## src/rtl/vector_issue_control_if.sv

```systemverilog
// Issue-stage bus for vector_issue_control: fetch-side instruction handshake
// and execute-side control-beat handshake bundled together.
interface vector_issue_control_if #(
    parameter int ELEMS = 8,
    parameter int LANES = 4
);
    localparam int BEATS  = (ELEMS + LANES - 1) / LANES;
    localparam int BEAT_W = (BEATS > 1) ? $clog2(BEATS) : 1;

    // Handshakes: a transfer happens on a rising edge where valid && ready;
    // the producer holds its payload stable while valid && !ready.
    logic              IN_VALID;
    logic              IN_READY;
    logic [5:0]        OP;
    logic              VEC;
    logic              FLUSH;
    logic              OUT_VALID;
    logic              OUT_READY;
    logic              REG_WRITE;
    logic              MEM_TO_REG;
    logic              MEM_WRITE;
    logic              BRANCH;
    logic              NOT_EQUAL;
    logic [3:0]        ALU_CONTROL;
    logic [1:0]        ALU_SRC;
    logic [BEAT_W-1:0] BEAT;
    logic [LANES-1:0]  LANE_MASK;
    logic              LAST;
    logic              ILLEGAL;
    logic              DBG_STATE;  // 0 = IDLE, 1 = ISSUE

    modport slave (
        input  IN_VALID, OP, VEC, FLUSH, OUT_READY,
        output IN_READY, OUT_VALID, REG_WRITE, MEM_TO_REG, MEM_WRITE, BRANCH,
               NOT_EQUAL, ALU_CONTROL, ALU_SRC, BEAT, LANE_MASK, LAST, ILLEGAL,
               DBG_STATE
    );

    modport master (
        output IN_VALID, OP, VEC, FLUSH, OUT_READY,
        input  IN_READY, OUT_VALID, REG_WRITE, MEM_TO_REG, MEM_WRITE, BRANCH,
               NOT_EQUAL, ALU_CONTROL, ALU_SRC, BEAT, LANE_MASK, LAST, ILLEGAL,
               DBG_STATE
    );
endinterface

```

## src/rtl/vector_issue_control.sv

```systemverilog
// Registered opcode decoder that issues vector ALU/memory ops as a run of
// lane-masked beats and stalls fetch until the last beat is consumed.
module vector_issue_control #(
    parameter int ELEMS = 8,
    parameter int LANES = 4
) (
    input logic                    CLK,
    input logic                    RST,
    vector_issue_control_if.slave  bus
);
    localparam int BEATS    = (ELEMS + LANES - 1) / LANES;
    localparam int BEAT_W   = (BEATS > 1) ? $clog2(BEATS) : 1;
    localparam int LAST_CNT = ELEMS - LANES * (BEATS - 1);

    localparam logic [BEAT_W-1:0] LAST_BEAT  = BEAT_W'(BEATS - 1);
    localparam logic [LANES-1:0]  FULL_MASK  = '1;
    localparam logic [LANES-1:0]  TAIL_MASK  = FULL_MASK >> (LANES - LAST_CNT);
    localparam logic [LANES-1:0]  LANE0_MASK = LANES'(1);

    typedef struct packed {
        logic       reg_write;
        logic       mem_to_reg;
        logic       mem_write;
        logic       branch;
        logic       not_equal;
        logic [3:0] alu_control;
        logic [1:0] alu_src;
        logic       illegal;
        logic       multi;
    } ctrl_t;

    localparam ctrl_t NOP_CTRL = '{
        reg_write: 1'b0, mem_to_reg: 1'b0, mem_write: 1'b0, branch: 1'b0,
        not_equal: 1'b0, alu_control: 4'b1111, alu_src: 2'b01,
        illegal: 1'b0, multi: 1'b0
    };

    typedef enum logic {IDLE = 1'b0, ISSUE = 1'b1} state_t;

    function automatic ctrl_t decode(input logic [5:0] op, input logic vec);
        ctrl_t c;
        c = '0;
        case (op)
            6'b000000: begin c.reg_write = 1'b1; c.alu_control = vec ? 4'b0100 : 4'b0000; c.multi = vec; end
            6'b000001: begin c.reg_write = 1'b1; c.alu_src = 2'b10; end
            6'b000010: begin c.reg_write = 1'b1; c.alu_control = vec ? 4'b0101 : 4'b0001; c.multi = vec; end
            6'b000011: begin c.reg_write = 1'b1; c.alu_control = 4'b0001; c.alu_src = 2'b10; end
            6'b000100: begin c.reg_write = 1'b1; c.alu_control = vec ? 4'b0110 : 4'b0011; c.multi = vec; end
            6'b000101: begin
                c.reg_write = 1'b1; c.alu_control = vec ? 4'b0110 : 4'b0011;
                c.alu_src = 2'b10; c.multi = vec;
            end
            6'b000110: begin c.reg_write = 1'b1; c.alu_control = 4'b0010; end
            6'b000111: begin c.reg_write = 1'b1; c.alu_control = 4'b0111; c.alu_src = 2'b01; end
            6'b001000: begin c.reg_write = 1'b1; c.alu_control = 4'b1000; c.alu_src = 2'b01; end
            6'b001001: begin c.reg_write = 1'b1; c.alu_control = 4'b1001; c.alu_src = 2'b01; end
            6'b001010: begin c.reg_write = 1'b1; c.alu_control = 4'b1010; c.alu_src = 2'b01; end
            6'b001011: begin c.reg_write = 1'b1; c.mem_to_reg = 1'b1; c.multi = vec; end
            6'b001100: begin c.mem_write = 1'b1; c.multi = vec; end
            6'b001101: begin c.branch = 1'b1; c.not_equal = 1'b1; end
            6'b010000: begin c.branch = 1'b1; end
            6'b111111: c = NOP_CTRL;
            default:   begin c = NOP_CTRL; c.illegal = 1'b1; end
        endcase
        return c;
    endfunction

    state_t            state_q, state_d;
    ctrl_t             ctrl_q;
    logic [BEAT_W-1:0] beat_q;
    logic              out_valid, last, in_ready, accept, advance;

    assign out_valid = (state_q == ISSUE);
    assign last      = out_valid && (!ctrl_q.multi || beat_q == LAST_BEAT);
    // Ready while the final beat is leaving so the next op issues without a bubble.
    assign in_ready  = !bus.FLUSH && (!out_valid || (bus.OUT_READY && last));
    assign accept    = bus.IN_VALID && in_ready;
    assign advance   = out_valid && bus.OUT_READY && !last;

    always_ff @(posedge CLK or posedge RST) begin
        if (RST) state_q <= IDLE;
        else     state_q <= state_d;
    end

    always_comb begin
        state_d = state_q;
        if (bus.FLUSH)                                state_d = IDLE;
        else if (accept)                              state_d = ISSUE;
        else if (out_valid && bus.OUT_READY && last)  state_d = IDLE;
    end

    always_ff @(posedge CLK or posedge RST) begin
        if (RST) begin
            ctrl_q <= NOP_CTRL;
            beat_q <= '0;
        end else if (bus.FLUSH) begin
            ctrl_q.illegal <= 1'b0;
            beat_q         <= '0;
        end else if (accept) begin
            ctrl_q <= decode(bus.OP, bus.VEC);
            beat_q <= '0;
        end else if (advance) begin
            beat_q <= beat_q + BEAT_W'(1);
        end
    end

    always_comb begin
        bus.IN_READY    = in_ready;
        bus.OUT_VALID   = out_valid;
        bus.REG_WRITE   = ctrl_q.reg_write;
        bus.MEM_TO_REG  = ctrl_q.mem_to_reg;
        bus.MEM_WRITE   = ctrl_q.mem_write;
        bus.BRANCH      = ctrl_q.branch;
        bus.NOT_EQUAL   = ctrl_q.not_equal;
        bus.ALU_CONTROL = ctrl_q.alu_control;
        bus.ALU_SRC     = ctrl_q.alu_src;
        bus.ILLEGAL     = ctrl_q.illegal;
        bus.BEAT        = beat_q;
        bus.LAST        = last;
        bus.DBG_STATE   = state_q;
        bus.LANE_MASK   = '0;
        if (out_valid) begin
            if (!ctrl_q.multi)            bus.LANE_MASK = LANE0_MASK;
            else if (beat_q == LAST_BEAT) bus.LANE_MASK = TAIL_MASK;
            else                          bus.LANE_MASK = FULL_MASK;
        end
    end
endmodule
```

## src/flat_wrapper.sv

```systemverilog
// flat-port wrapper written by rule: the top's interface ports become plain ports
module vector_issue_control_flat 
#(
    parameter int ELEMS = 8,
    parameter int LANES = 4
)
  (CLK, RST, bus_IN_VALID, bus_OP, bus_VEC, bus_FLUSH, bus_OUT_READY, bus_IN_READY, bus_OUT_VALID, bus_REG_WRITE, bus_MEM_TO_REG, bus_MEM_WRITE, bus_BRANCH, bus_NOT_EQUAL, bus_ALU_CONTROL, bus_ALU_SRC, bus_BEAT, bus_LANE_MASK, bus_LAST, bus_ILLEGAL, bus_DBG_STATE);
  vector_issue_control_if #(.ELEMS(ELEMS), .LANES(LANES)) bus_i ();
  input logic CLK;
  input logic RST;
  input wire logic [$bits(bus_i.IN_VALID)-1:0] bus_IN_VALID;
  input wire logic [$bits(bus_i.OP)-1:0] bus_OP;
  input wire logic [$bits(bus_i.VEC)-1:0] bus_VEC;
  input wire logic [$bits(bus_i.FLUSH)-1:0] bus_FLUSH;
  input wire logic [$bits(bus_i.OUT_READY)-1:0] bus_OUT_READY;
  output wire logic [$bits(bus_i.IN_READY)-1:0] bus_IN_READY;
  output wire logic [$bits(bus_i.OUT_VALID)-1:0] bus_OUT_VALID;
  output wire logic [$bits(bus_i.REG_WRITE)-1:0] bus_REG_WRITE;
  output wire logic [$bits(bus_i.MEM_TO_REG)-1:0] bus_MEM_TO_REG;
  output wire logic [$bits(bus_i.MEM_WRITE)-1:0] bus_MEM_WRITE;
  output wire logic [$bits(bus_i.BRANCH)-1:0] bus_BRANCH;
  output wire logic [$bits(bus_i.NOT_EQUAL)-1:0] bus_NOT_EQUAL;
  output wire logic [$bits(bus_i.ALU_CONTROL)-1:0] bus_ALU_CONTROL;
  output wire logic [$bits(bus_i.ALU_SRC)-1:0] bus_ALU_SRC;
  output wire logic [$bits(bus_i.BEAT)-1:0] bus_BEAT;
  output wire logic [$bits(bus_i.LANE_MASK)-1:0] bus_LANE_MASK;
  output wire logic [$bits(bus_i.LAST)-1:0] bus_LAST;
  output wire logic [$bits(bus_i.ILLEGAL)-1:0] bus_ILLEGAL;
  output wire logic [$bits(bus_i.DBG_STATE)-1:0] bus_DBG_STATE;
  assign bus_i.IN_VALID = bus_IN_VALID;
  assign bus_i.OP = bus_OP;
  assign bus_i.VEC = bus_VEC;
  assign bus_i.FLUSH = bus_FLUSH;
  assign bus_i.OUT_READY = bus_OUT_READY;
  assign bus_IN_READY = bus_i.IN_READY;
  assign bus_OUT_VALID = bus_i.OUT_VALID;
  assign bus_REG_WRITE = bus_i.REG_WRITE;
  assign bus_MEM_TO_REG = bus_i.MEM_TO_REG;
  assign bus_MEM_WRITE = bus_i.MEM_WRITE;
  assign bus_BRANCH = bus_i.BRANCH;
  assign bus_NOT_EQUAL = bus_i.NOT_EQUAL;
  assign bus_ALU_CONTROL = bus_i.ALU_CONTROL;
  assign bus_ALU_SRC = bus_i.ALU_SRC;
  assign bus_BEAT = bus_i.BEAT;
  assign bus_LANE_MASK = bus_i.LANE_MASK;
  assign bus_LAST = bus_i.LAST;
  assign bus_ILLEGAL = bus_i.ILLEGAL;
  assign bus_DBG_STATE = bus_i.DBG_STATE;
  vector_issue_control #(.ELEMS(ELEMS), .LANES(LANES)) u_core (.CLK(CLK), .RST(RST), .bus(bus_i));
endmodule
```

## config.mk

```make
export PLATFORM = asap7
export DESIGN_NAME = vector_issue_control_flat
export DESIGN_NICKNAME = d
export VERILOG_FILES = /design/src/rtl/vector_issue_control_if.sv /design/src/rtl/vector_issue_control.sv /design/src/flat_wrapper.sv
export SDC_FILE = /design/constraint.sdc
export NUM_CORES = 1
export LEC_CHECK = 0
export ABC_CLOCK_PERIOD_IN_PS = 610
export BUFFER_PORTS_ARGS = -buffer_cell BUFx3_ASAP7_75t_R
export CAP_MARGIN = 20
export CORE_MARGIN = 1
export CORE_UTILIZATION = 53
export CORNER = TC
export DETAILED_ROUTE_END_ITERATION = 12
export PLACE_DENSITY_LB_ADDON = 0.1
export SLEW_MARGIN = 20
export SYNTH_ARGS = -nofsm -noshare
export SYNTH_HDL_FRONTEND = slang
export SYNTH_SLANG_ARGS = --single-unit
export TNS_END_PERCENT = 30
```

## constraint.sdc

```tcl
# times in ps, capacitances in fF
create_clock -name CLK -period 610 [get_ports CLK]
set_input_delay 122 -clock CLK [delete_from_list [all_inputs] [get_ports CLK]]
set_output_delay 122 -clock CLK [all_outputs]
set_load 2 [all_outputs]
```

==> key figures, run 1 <==
Placed design
  – Hpwl dp: 228.3 um
  – Post-placement cell count: 197
  – Placer Congestion: 0.4768
  – IO buf count: 32

Synth
  – Sequential area share after synthesis: 36.28%
  – Synth area leader: DFFASRHQNx1
  – Synth Cell Area: 15.67 sq um
  – Post-synthesis register bit count: 15
  – Synth area leaders: DFFASRHQNx1, OA21x2, AO21x1, BUFx2, INVx1
  – Top-area cell type share of the netlist area: 36.28%
  – Yosys warns: 1
  – Unique cell type count in the Yosys netlist: 28
  – Synth Area per Inst: 0.1196 sq um
  – Most common library cells after synthesis: INVx1, BUFx2, DFFASRHQNx1
  – Post-synth top flop: DFFASRHQNx1
  – Synth async-reset ratio: 100.0%
  – Count leader, synth: INVx1
  – Gate Count Post-Synth: 131

Power
  – Peak supply drop: 0.001806 V
  – Leakage: 15.19 nW
  – Pwr dens: 3748 nW/um^2
  – Tot Pwr: 0.07202 mW

Final layout
  – Antenna diodes: 0
  – Final Util: 69.37%
  – Share of layout cells above drive strength 1: 37.42%
  – P&R area growth vs syn: 22.60%
  – Nets: 176
  – Number of fill cells: 160
  – Non-filler cells, final: 201

Timing
  – RSZ-0062 raised after global routing: false
  – Relative slew margins: 53.85%
  – Worst-Margin Slew: 147.7 ps
  – Max-slew violations: 0
  – WHS: 55.67 ps
  – Clock skew: 3.996 ps
  – Setup TNS: 0 ps
  – Period utilisation layout: 59.17%
  – Min cycle time layout: 360.9 ps
  – Final Hold Vio Count: 0
  – Fmax: 2771 MHz
  – Setup Viol. Count Final: 0

Global routing
  – Vias in the first global route: 1,164
  – Tot GR Track Use: 6.678%
  – Largest net degree at the start of global routing: 17
  – First-pass GRT wire length: 502 um
  – Overflow after GRT: 0

Clock tree
  – Skew-Pair Late Insertion Delay: 43 ps
  – Postcts setup bufs: 0
  – CTS Root Cell: BUFx2
  – CTS tree: done
  – Post_cts resized: 0
  – Hold_buf cts: 0
  – H-tree depth: 1
  – Cts bufs inserted: 3
  – CTS Sinks: 15
  – Clock buffer depth: 2
  – Clk pin slew, worst setup/hold paths: 27 ps

Setup path
  – Worst path bufs/invs: 3
  – CP startpoint: bus_FLUSH
  – WP data required: 488 ps
  – Crit Path Class: in -> out
  – Worst setup SP type: primary input
  – Slowest cell delay on critical path: 40 ps
  – Slowest-stage cell, CP: OA211x2
  – Worst path top cell family by delay: buffers and inverters
  – Critical path cell sequence: BUFx3 > INVx2 > OA211x2 > OR2x4 > BUFx3
  – Stages on the worst setup path: 5
  – Nature of the critical path endpoint: output pin
  – Most used cell, CP: BUFx3
  – Crit path max fanout: 5
  – FF-to-FF Start: u_core.ctrl_q[0]
  – Crit path DAT: 239 ps
  – Worst reg2reg path depth: 4

Detailed routing
  – Via count: 1,221
  – Routed len/inst: 1.453 um
  – DR iter-0 viols: 11
  – DRC errors left: 0
  – Final WL: 292 um
  – TritonRoute pass-1 iters: 2
  – Vias per cell: 6.075
  – Antenna violation net count after detailed routing: 0

Floorplan
  – Full die area: 55.32 sq um
  – Die Ht: 7.438 um
  – Initial Util: 56.58%
  – Core Region: 27.70 sq um
  – Top-Level Pins: 33
  – Die W: 7.438 um
  – FP Rows: 19

Hold path
  – Worst Hold Class: reg -> reg
  – Hold Crit Depth: 1
  – Worst Hold Launch: u_core.bus.ALU_CONTROL[0]

Status
  – Status: completed

Flow run
  – # Max-Cap Violations: 0
[routing by layer]
layer | track usage, % | up-vias | wire [um]
M3 | 12.60 | 88 | 135
M4 | 1.884 | 19 | 26
M7 | 0 | - | 0
M6 | 0 | 0 | 0
M5 | 2.882 | 0 | 16
M1 | - | 481 | -
M2 | 15.38 | 633 | 114
[area by class of cell]
type                       instances  area [sq um]  area share [%]
multi-input combinational         76         7.567           39.38
sequential                        15         5.686           29.59
timing repair buffer              32         2.799           14.57
tap                               38         1.108           5.766
inverter                          21        0.9769           5.083
tie                               15        0.6561           3.414
clock buffer                       4        0.4228           2.200
[cell families after synthesis]
kind of cell,after synthesis,synth area share (%)
AND/OR/NAND/NOR,36,21.40
buffers and inverters,39,15.16
flip-flops,15,36.28
AO/OA/AOI/OAI,40,26.88
other,1,0.2791
[cells in the final DEF, fill, tap and decap left out, drive strengths merged, types with 3 or more instances in the layout]
cell type  netlist  layout
OA211            3       3
TIEHI            1      15
AO21            15      15
OR3              7       7
AND4             5       5
DFFASRHQN       15      15
BUF             18      36
INV             21      21
NOR2             5       5
AND5             3       3
NAND2            7       7
AND2             5       5
OA21            13      13
[flip-flops by register name, summed over array words and instances, names as in the netlist]
| name | flops |
|---|---|
| u_core.bus.ALU_CONTROL | 4 |
| u_core.bus.ALU_SRC | 2 |
| u_core.bus.BEAT | 1 |
| u_core.bus.BRANCH | 1 |
| u_core.bus.DBG_STATE | 1 |
| u_core.bus.ILLEGAL | 1 |
| u_core.bus.MEM_TO_REG | 1 |
| u_core.bus.MEM_WRITE | 1 |
| u_core.bus.NOT_EQUAL | 1 |
| u_core.bus.REG_WRITE | 1 |
| u_core.ctrl_q | 1 |
[power by group]
group,internal [mW],switching (mW),leakage (nW)
clock,0.0119,0.00948,0.512
combinational,0.0117,0.0130,12.2
sequential,0.0243,0.00156,2.45
total,0.0480,0.0240,15.2
[path summary, 6_finish.rpt]
path	slack [ps]	end
setup / recovery	249	bus_IN_READY
hold / removal	56	u_core.bus.ALU_CONTROL[0]
setup reg to reg	337	u_core.bus.ALU_CONTROL[2]
hold reg to reg	56	u_core.bus.ALU_CONTROL[0]
max in group asynchronous	435	u_core.bus.ALU_CONTROL[0]
min in group asynchronous	106	u_core.bus.ILLEGAL
[per-stage QoR]
step           area [sq um]  setup WS [ps]
2_1_floorplan         16.29          286.8
3_3_place_gp          18.79          249.6
3_5_place_dp          18.79          249.4
4_1_cts               19.22          248.7
5_1_grt               19.22          245.7
6_report              19.22          249.1
No activity file was read; power rests on OpenSTA's default activity.
==> run 2, diff against run 1 <==
ABC_CLOCK_PERIOD_IN_PS = 350   (was 610)
clock period = 350 ps   (was 610 ps; I/O delays follow)
==> key figures, run 2 (synthesized netlist as in run 1, its figures left out) <==
Status
  – Status: completed

Detailed routing
  – M4 wire len: 22 um (-15%)
  – Routed len/inst: 1.532 um (+5.5%)
  – Antenna violation net count after detailed routing: 0 (unchanged)
  – Via count: 1,250 (+2.4%)
  – WL M2: 119 um (+4.4%)
  – Final WL: 308 um (+5.5%)
  – DRC errors left: 0 (unchanged)
  – WL M3: 148 um (+9.6%)
  – Vias per cell: 6.219 (+2.4%)
  – DR iter-0 viols: 10 (-1)
  – TritonRoute pass-1 iters: 2 (unchanged)

Floorplan
  – FP Rows: 19 (unchanged)
  – Top-Level Pins: 33 (unchanged)
  – Die W: 7.438 um (unchanged)
  – Core Region: 27.70 sq um (unchanged)
  – Full die area: 55.32 sq um (unchanged)
  – Initial Util: 56.58% (unchanged)
  – Die Ht: 7.438 um (unchanged)

Placed design
  – Placed Instance Area: 18.79 sq um (unchanged)
  – Post-placement cell count: 197 (unchanged)
  – Hpwl dp: 241.4 um (+5.7%)
  – IO buf count: 32 (unchanged)
  – Placer Congestion: 0.4843 (+1.6%)

Final layout
  – Most frequent cells in the layout: BUFx3, INVx1, DFFASRHQNx1, TIEHIx1, AO21x1
  – Max reg flops: 4 (unchanged)
  – Number of fill cells: 164 (+2.5%)
  – Commonest non-fill, non-tap cell in the layout: BUFx3
  – Area of the multi-input gates: 7.567 sq um (unchanged)
  – P&R area growth vs syn: 22.60% (unchanged)
  – Design Area, Final: 19.22 sq um (unchanged)
  – Non-filler cells, final: 201 (unchanged)
  – Share of layout cells above drive strength 1: 37.42% (unchanged)
  – Storage cell area: 5.686 sq um (unchanged)
  – Nets: 176 (unchanged)
  – Antenna diodes: 0 (unchanged)

Timing
  – Relative slew margins: 56.01% (+2.2 points)
  – Min cycle time layout: 296.6 ps
  – Worst-Margin Slew: 140.8 ps (-6.914 ps)
  – Period utilisation layout: 84.75%
  – Max-slew violations: 0 (unchanged)
  – Setup Viol. Count Final: 0 (unchanged)
  – Fmax: 3371 MHz
  – Setup TNS: 0 ps (unchanged)
  – Clock skew: 3.181 ps (-0.8146 ps)
  – WHS: 44.34 ps (-11.33 ps)
  – Final Hold Vio Count: 0 (unchanged)
  – RSZ-0062 raised after global routing: false

Clock tree
  – Cts bufs inserted: 3 (unchanged)
  – CTS tree: done
  – Clock buffer depth: 2 (unchanged)
  – CTS Root Cell: BUFx2
  – Postcts setup bufs: 0 (unchanged)
  – CTS Sinks: 15 (unchanged)
  – Skew-Pair Late Insertion Delay: 44 ps (about the same)
  – Post_cts resized: 0 (unchanged)
  – H-tree depth: 1 (unchanged)
  – Clk pin slew, worst setup/hold paths: 28 ps (about the same)
  – Hold_buf cts: 0 (unchanged)

Global routing
  – Overflow after GRT: 0 (unchanged)
  – Largest net degree at the start of global routing: 17 (unchanged)
  – Vias in the first global route: 1,135 (-2.5%)
  – Tot GR Track Use: 6.729% (+0.052 points)
  – First-pass GRT wire length: 496 um (-1.2%)

Power
  – Peak supply drop: 0.003040 V (+68%)
  – Pwr dens: 6560 nW/um^2 (+75%)
  – Leakage: 15.19 nW (unchanged)

Setup path
  – Crit path max fanout: 5 (unchanged)
  – Worst reg2reg path depth: 4 (unchanged)
  – Crit path to: bus_IN_READY
  – Worst R2R End: u_core.bus.ALU_CONTROL[2]
  – Nature of the critical path endpoint: output pin
  – WP data required: 280 ps (-208 ps)
  – CP startpoint: u_core.ctrl_q[0]
  – Crit path DAT: 227 ps (-12 ps)
  – FF-to-FF Start: u_core.ctrl_q[0]
  – R2R setup slack: 76 ps (-261 ps)
  – Worst setup SP type: flip-flop
  – Crit Path Class: reg -> out

Hold path
  – Worst Hold Class: in -> reg
  – Worst Hold Launch: bus_FLUSH

Flow run
  – # Max-Cap Violations: 0 (unchanged)
## run 2: cell counts in the layout (fill, tap and decap cells not counted)
Identical to the previous run, type by type.
## run 2: how the worst min path moves through the flow
stage / cells after the start / slack [ps] / end
6_report: 3 / 44 / u_core.bus.BEAT
5_1_grt: 3 / 41 / u_core.bus.BEAT
4_1_cts: 3 / 43 / u_core.bus.BEAT
3_5_place_dp: 1 / 58 / u_core.bus.ALU_CONTROL[0]
3_3_place_gp: 1 / 57 / u_core.bus.ALU_CONTROL[2]
2_1_floorplan: 1 / 55 / u_core.bus.ALU_CONTROL[0]
## run 2: through the flow
| stage | worst slack (ps) | util [%] | power (mW) |
|---|---|---|---|
| 3_3_place_gp | 70.45 | 67.84 | 0.08911 |
| 6_report | 53.37 | 69.37 | 0.1261 |
| 5_1_grt | 45.96 | 69.37 | 0.1303 |
| 4_1_cts | 53.71 | 69.37 | 0.1266 |
| 3_5_place_dp | 67.26 | 67.84 | 0.08966 |
| 2_1_floorplan | 113.9 | - | 0.08028 |
## run 2: area by class of cell
class | count | share of cell area, %
Timing Repair Buffer | 32 | 14.57
Tap cell | 38 | 5.766
Tie cell | 15 | 3.414
Multi-Input combinational cell | 76 | 39.38
Inverter | 21 | 5.083
Sequential cell | 15 | 29.59
Clock buffer | 4 | 2.200
## run 2: per-layer routing
layer	part of all wire, %	track usage (%)	up-vias
M1	-	-	481
M2	39	14.40	664
M3	48	13.43	85
M4	7.1	1.594	20
M5	5.5	3.474	0
M6	0	0	0
M7	0	0	-
## run 2: worst max-delay path: stages, from the launching register on
cell	delay (ps)
DFFASRHQNx1	81
OA211x2	48
OR2x4	33
BUFx3	20
## run 2: report_power, final
group / total (mW) / internal [mW] / switching, mW
combinational: 0.0432 / 0.0204 / 0.0228
sequential: 0.0452 / 0.0424 / 0.00278
clock: 0.0376 / 0.0208 / 0.0169
total: 0.126 / 0.0836 / 0.0425
==> run 3, diff against run 2 <==
ABC_CLOCK_PERIOD_IN_PS = 250   (was 350)
CORE_UTILIZATION = 48   (was 53)
clock period = 250 ps   (was 350 ps; I/O delays follow)
==> key figures, run 3 (synthesized netlist as in run 1, its figures left out) <==
Detailed routing
  – M4 wire len: 32 um (+45%)
  – Final WL: 319 um (+3.6%)
  – TritonRoute pass-1 iters: 2 (unchanged)
  – Antenna violation net count after detailed routing: 0 (unchanged)
  – Via count: 1,287 (+3.0%)
  – WL M2: 114 um (-4.2%)
  – DR iter-0 viols: 10 (unchanged)
  – Vias per cell: 6.129 (-1.5%)
  – WL M3: 157 um (+6.1%)
  – DRC errors left: 0 (unchanged)
  – Routed len/inst: 1.519 um (-0.87%)

Final layout
  – Max reg flops: 4 (unchanged)
  – P&R area growth vs syn: 27.72%
  – Antenna diodes: 0 (unchanged)
  – Most frequent cells in the layout: BUFx3, INVx1, DFFASRHQNx1, TIEHIx1, AO21x1
  – Commonest non-fill, non-tap cell in the layout: BUFx3
  – Share of layout cells above drive strength 1: 40.59% (+3.2 points)
  – Number of fill cells: 195 (+19%)
  – Nets: 183 (+4.0%)
  – Design Area, Final: 20.02 sq um (+4.2%)
  – Final Util: 65.38% (-4.0 points)
  – Storage cell area: 5.686 sq um (unchanged)
  – Area of the multi-input gates: 7.625 sq um (+0.77%)

Status
  – Status: complete, but fails checks
  – Violated checks: negative setup slack

Setup path
  – Critical path cell sequence: INVx4 > OA211x2 > OR2x6 > BUFx6f
  – Crit path DAT: 203 ps (-24 ps)
  – R2R setup slack: 5 ps (-71 ps)
  – Worst path bufs/invs: 2 (+1)
  – Worst setup SP type: flip-flop
  – Slowest cell delay on critical path: 69 ps (-12 ps)
  – Worst path top cell family by delay: flip-flops
  – Nature of the critical path endpoint: output pin
  – Slowest-stage cell, CP: DFFASRHQNx1
  – Worst R2R End: u_core.bus.MEM_WRITE
  – FF-to-FF Start: u_core.bus.BEAT
  – Crit Path Class: reg -> out
  – Worst reg2reg path depth: 6 (+2)
  – Crit path max fanout: 2 (-3)
  – WP data required: 200 ps (-80 ps)

Placed design
  – Placer Congestion: 0.4798 (-0.93%)
  – Placed Instance Area: 19.29 sq um (+2.6%)
  – Hpwl dp: 251.5 um (+4.2%)
  – IO buf count: 32 (unchanged)
  – Worst slack, placed: 17.94 ps (-49.32 ps)

Floorplan
  – FP Rows: 20 (+1)
  – Die Ht: 7.714 um (+3.7%)
  – Initial Util: 51.19% (-5.4 points)
  – Full die area: 59.51 sq um (+7.6%)
  – Die W: 7.714 um (+3.7%)
  – Top-Level Pins: 33 (unchanged)
  – Core Region: 30.62 sq um (+11%)

Global routing
  – Largest net degree at the start of global routing: 16 (-1)
  – First-pass GRT wire length: 525 um (+5.8%)
  – Overflow after GRT: 0 (unchanged)
  – Vias in the first global route: 1,181 (+4.1%)
  – Tot GR Track Use: 6.940% (+0.21 points)

Power
  – Sequential share of power: 34.6% (-1.3 points)
  – Pwr dens: 9056 nW/um^2 (+38%)
  – Gate power share: 36.0% (+1.7 points)
  – Internal power: 0.1202 mW (+44%)
  – Peak supply drop: 0.005663 V (+86%)
  – Switch Pwr: 0.06106 mW (+44%)
  – Clock share of power: 29.4% (-0.5 points)
  – Net Sw Frac: 33.68% (about the same)
  – Leakage: 16.40 nW (+8.0%)

Clock tree
  – Hold_buf cts: 0 (unchanged)
  – CTS Root Cell: BUFx2
  – Clk pin slew, worst setup/hold paths: 29 ps (about the same)
  – H-tree depth: 1 (unchanged)
  – CTS Sinks: 15 (unchanged)
  – CTS tree: done
  – Clock buffer depth: 2 (unchanged)
  – Skew-Pair Late Insertion Delay: 44 ps (about the same)
  – Cts bufs inserted: 3 (unchanged)

Timing
  – Setup TNS: -2.498 ps (-2.498 ps)
  – RSZ-0062 raised after global routing: true
  – WHS: 23.37 ps (-20.97 ps)
  – Relative slew margins: 53.68% (-2.3 points)
  – Fmax: 3960 MHz
  – Final Hold Vio Count: 0 (unchanged)
  – Max-slew violations: 0 (unchanged)
  – Clock skew: 3.126 ps (-0.05575 ps)
  – Period utilisation layout: 101.0%
  – PnR worst setup slack: -2.498 ps (-55.87 ps)
  – Setup Viol. Count Final: 1 (+1)
  – Min cycle time layout: 252.5 ps
  – Worst-Margin Slew: 148.2 ps (+7.455 ps)

Hold path
  – WHS Endpoint: u_core.bus.BEAT
  – Hold Crit Depth: 3 (unchanged)
  – Worst Hold Launch: bus_FLUSH
  – Worst Hold Class: in -> reg

Flow run
  – # Max-Cap Violations: 0 (unchanged)
## run 3: cell types whose count changed in the layout (fill, tap and decap cells not counted)
cell,delta
BUFx3,+6
BUFx6f,+1
INVx1,-1
INVx2,+1
OR2x4,-1
OR2x6,+1
## run 3: stage by stage
stage	cells	power (mW)
after floorplan	145	0.1124
after global placement	204	0.1274
after detailed placement	204	0.1283
after CTS	210	0.1815
after global routing	210	0.1878
final	210	0.1813
## run 3: power groups by stage
stage          registers (mW)  clock network (mW)  logic, mW
3_5_place_dp           0.0644                   0     0.0639
4_1_cts                0.0627              0.0532     0.0656
3_3_place_gp           0.0642                   0     0.0632
5_1_grt                0.0629              0.0562     0.0686
6_report               0.0627              0.0533     0.0653
2_1_floorplan          0.0645                   0     0.0479
## run 3: how the worst max path moves through the flow
stage / startpoint / to / cells past startpoint
floorplan: u_core.ctrl_q[0] / u_core.bus.BRANCH / 5
global placement: u_core.bus.BEAT / u_core.bus.MEM_WRITE / 5
detailed placement: u_core.bus.BEAT / u_core.bus.MEM_WRITE / 5
CTS: u_core.bus.BEAT / bus_IN_READY / 4
global route: u_core.bus.BEAT / bus_IN_READY / 4
finish: u_core.bus.BEAT / bus_IN_READY / 4
## run 3: layer usage
metal  share of wire (%)  track usage (%)  vias up
M1                     -                -      495
M2                    36            14.69      686
M3                    49            13.79       90
M4                    10            2.593       16
M5                   4.7            3.004        0
M6                     0                0        0
M7                     0                0        -
## run 3: area by class of cell
| cell class | count | share of cell area [%] |
|---|---|---|
| Tie cell | 15 | 3.278 |
| Timing Repair Buffer | 39 | 17.33 |
| Sequential cell | 15 | 28.41 |
| Inverter | 21 | 4.953 |
| Tap cell | 40 | 5.827 |
| Clock buffer | 4 | 2.112 |
| Multi-Input combinational cell | 76 | 38.09 |
## run 3: timing repair
item                       CTS  global route
setup buffers                2             0
setup endpoints to repair    1             5
cloned                       0             0
resized for setup            3             1
pin swaps                    1             3
## run 3: tightest hold or removal path: cells and delay by family
| family | cells | cell delay [ps] |
|---|---|---|
| buffers and inverters | 2 | 21 |
| and+or+nand+nor | 1 | 15 |
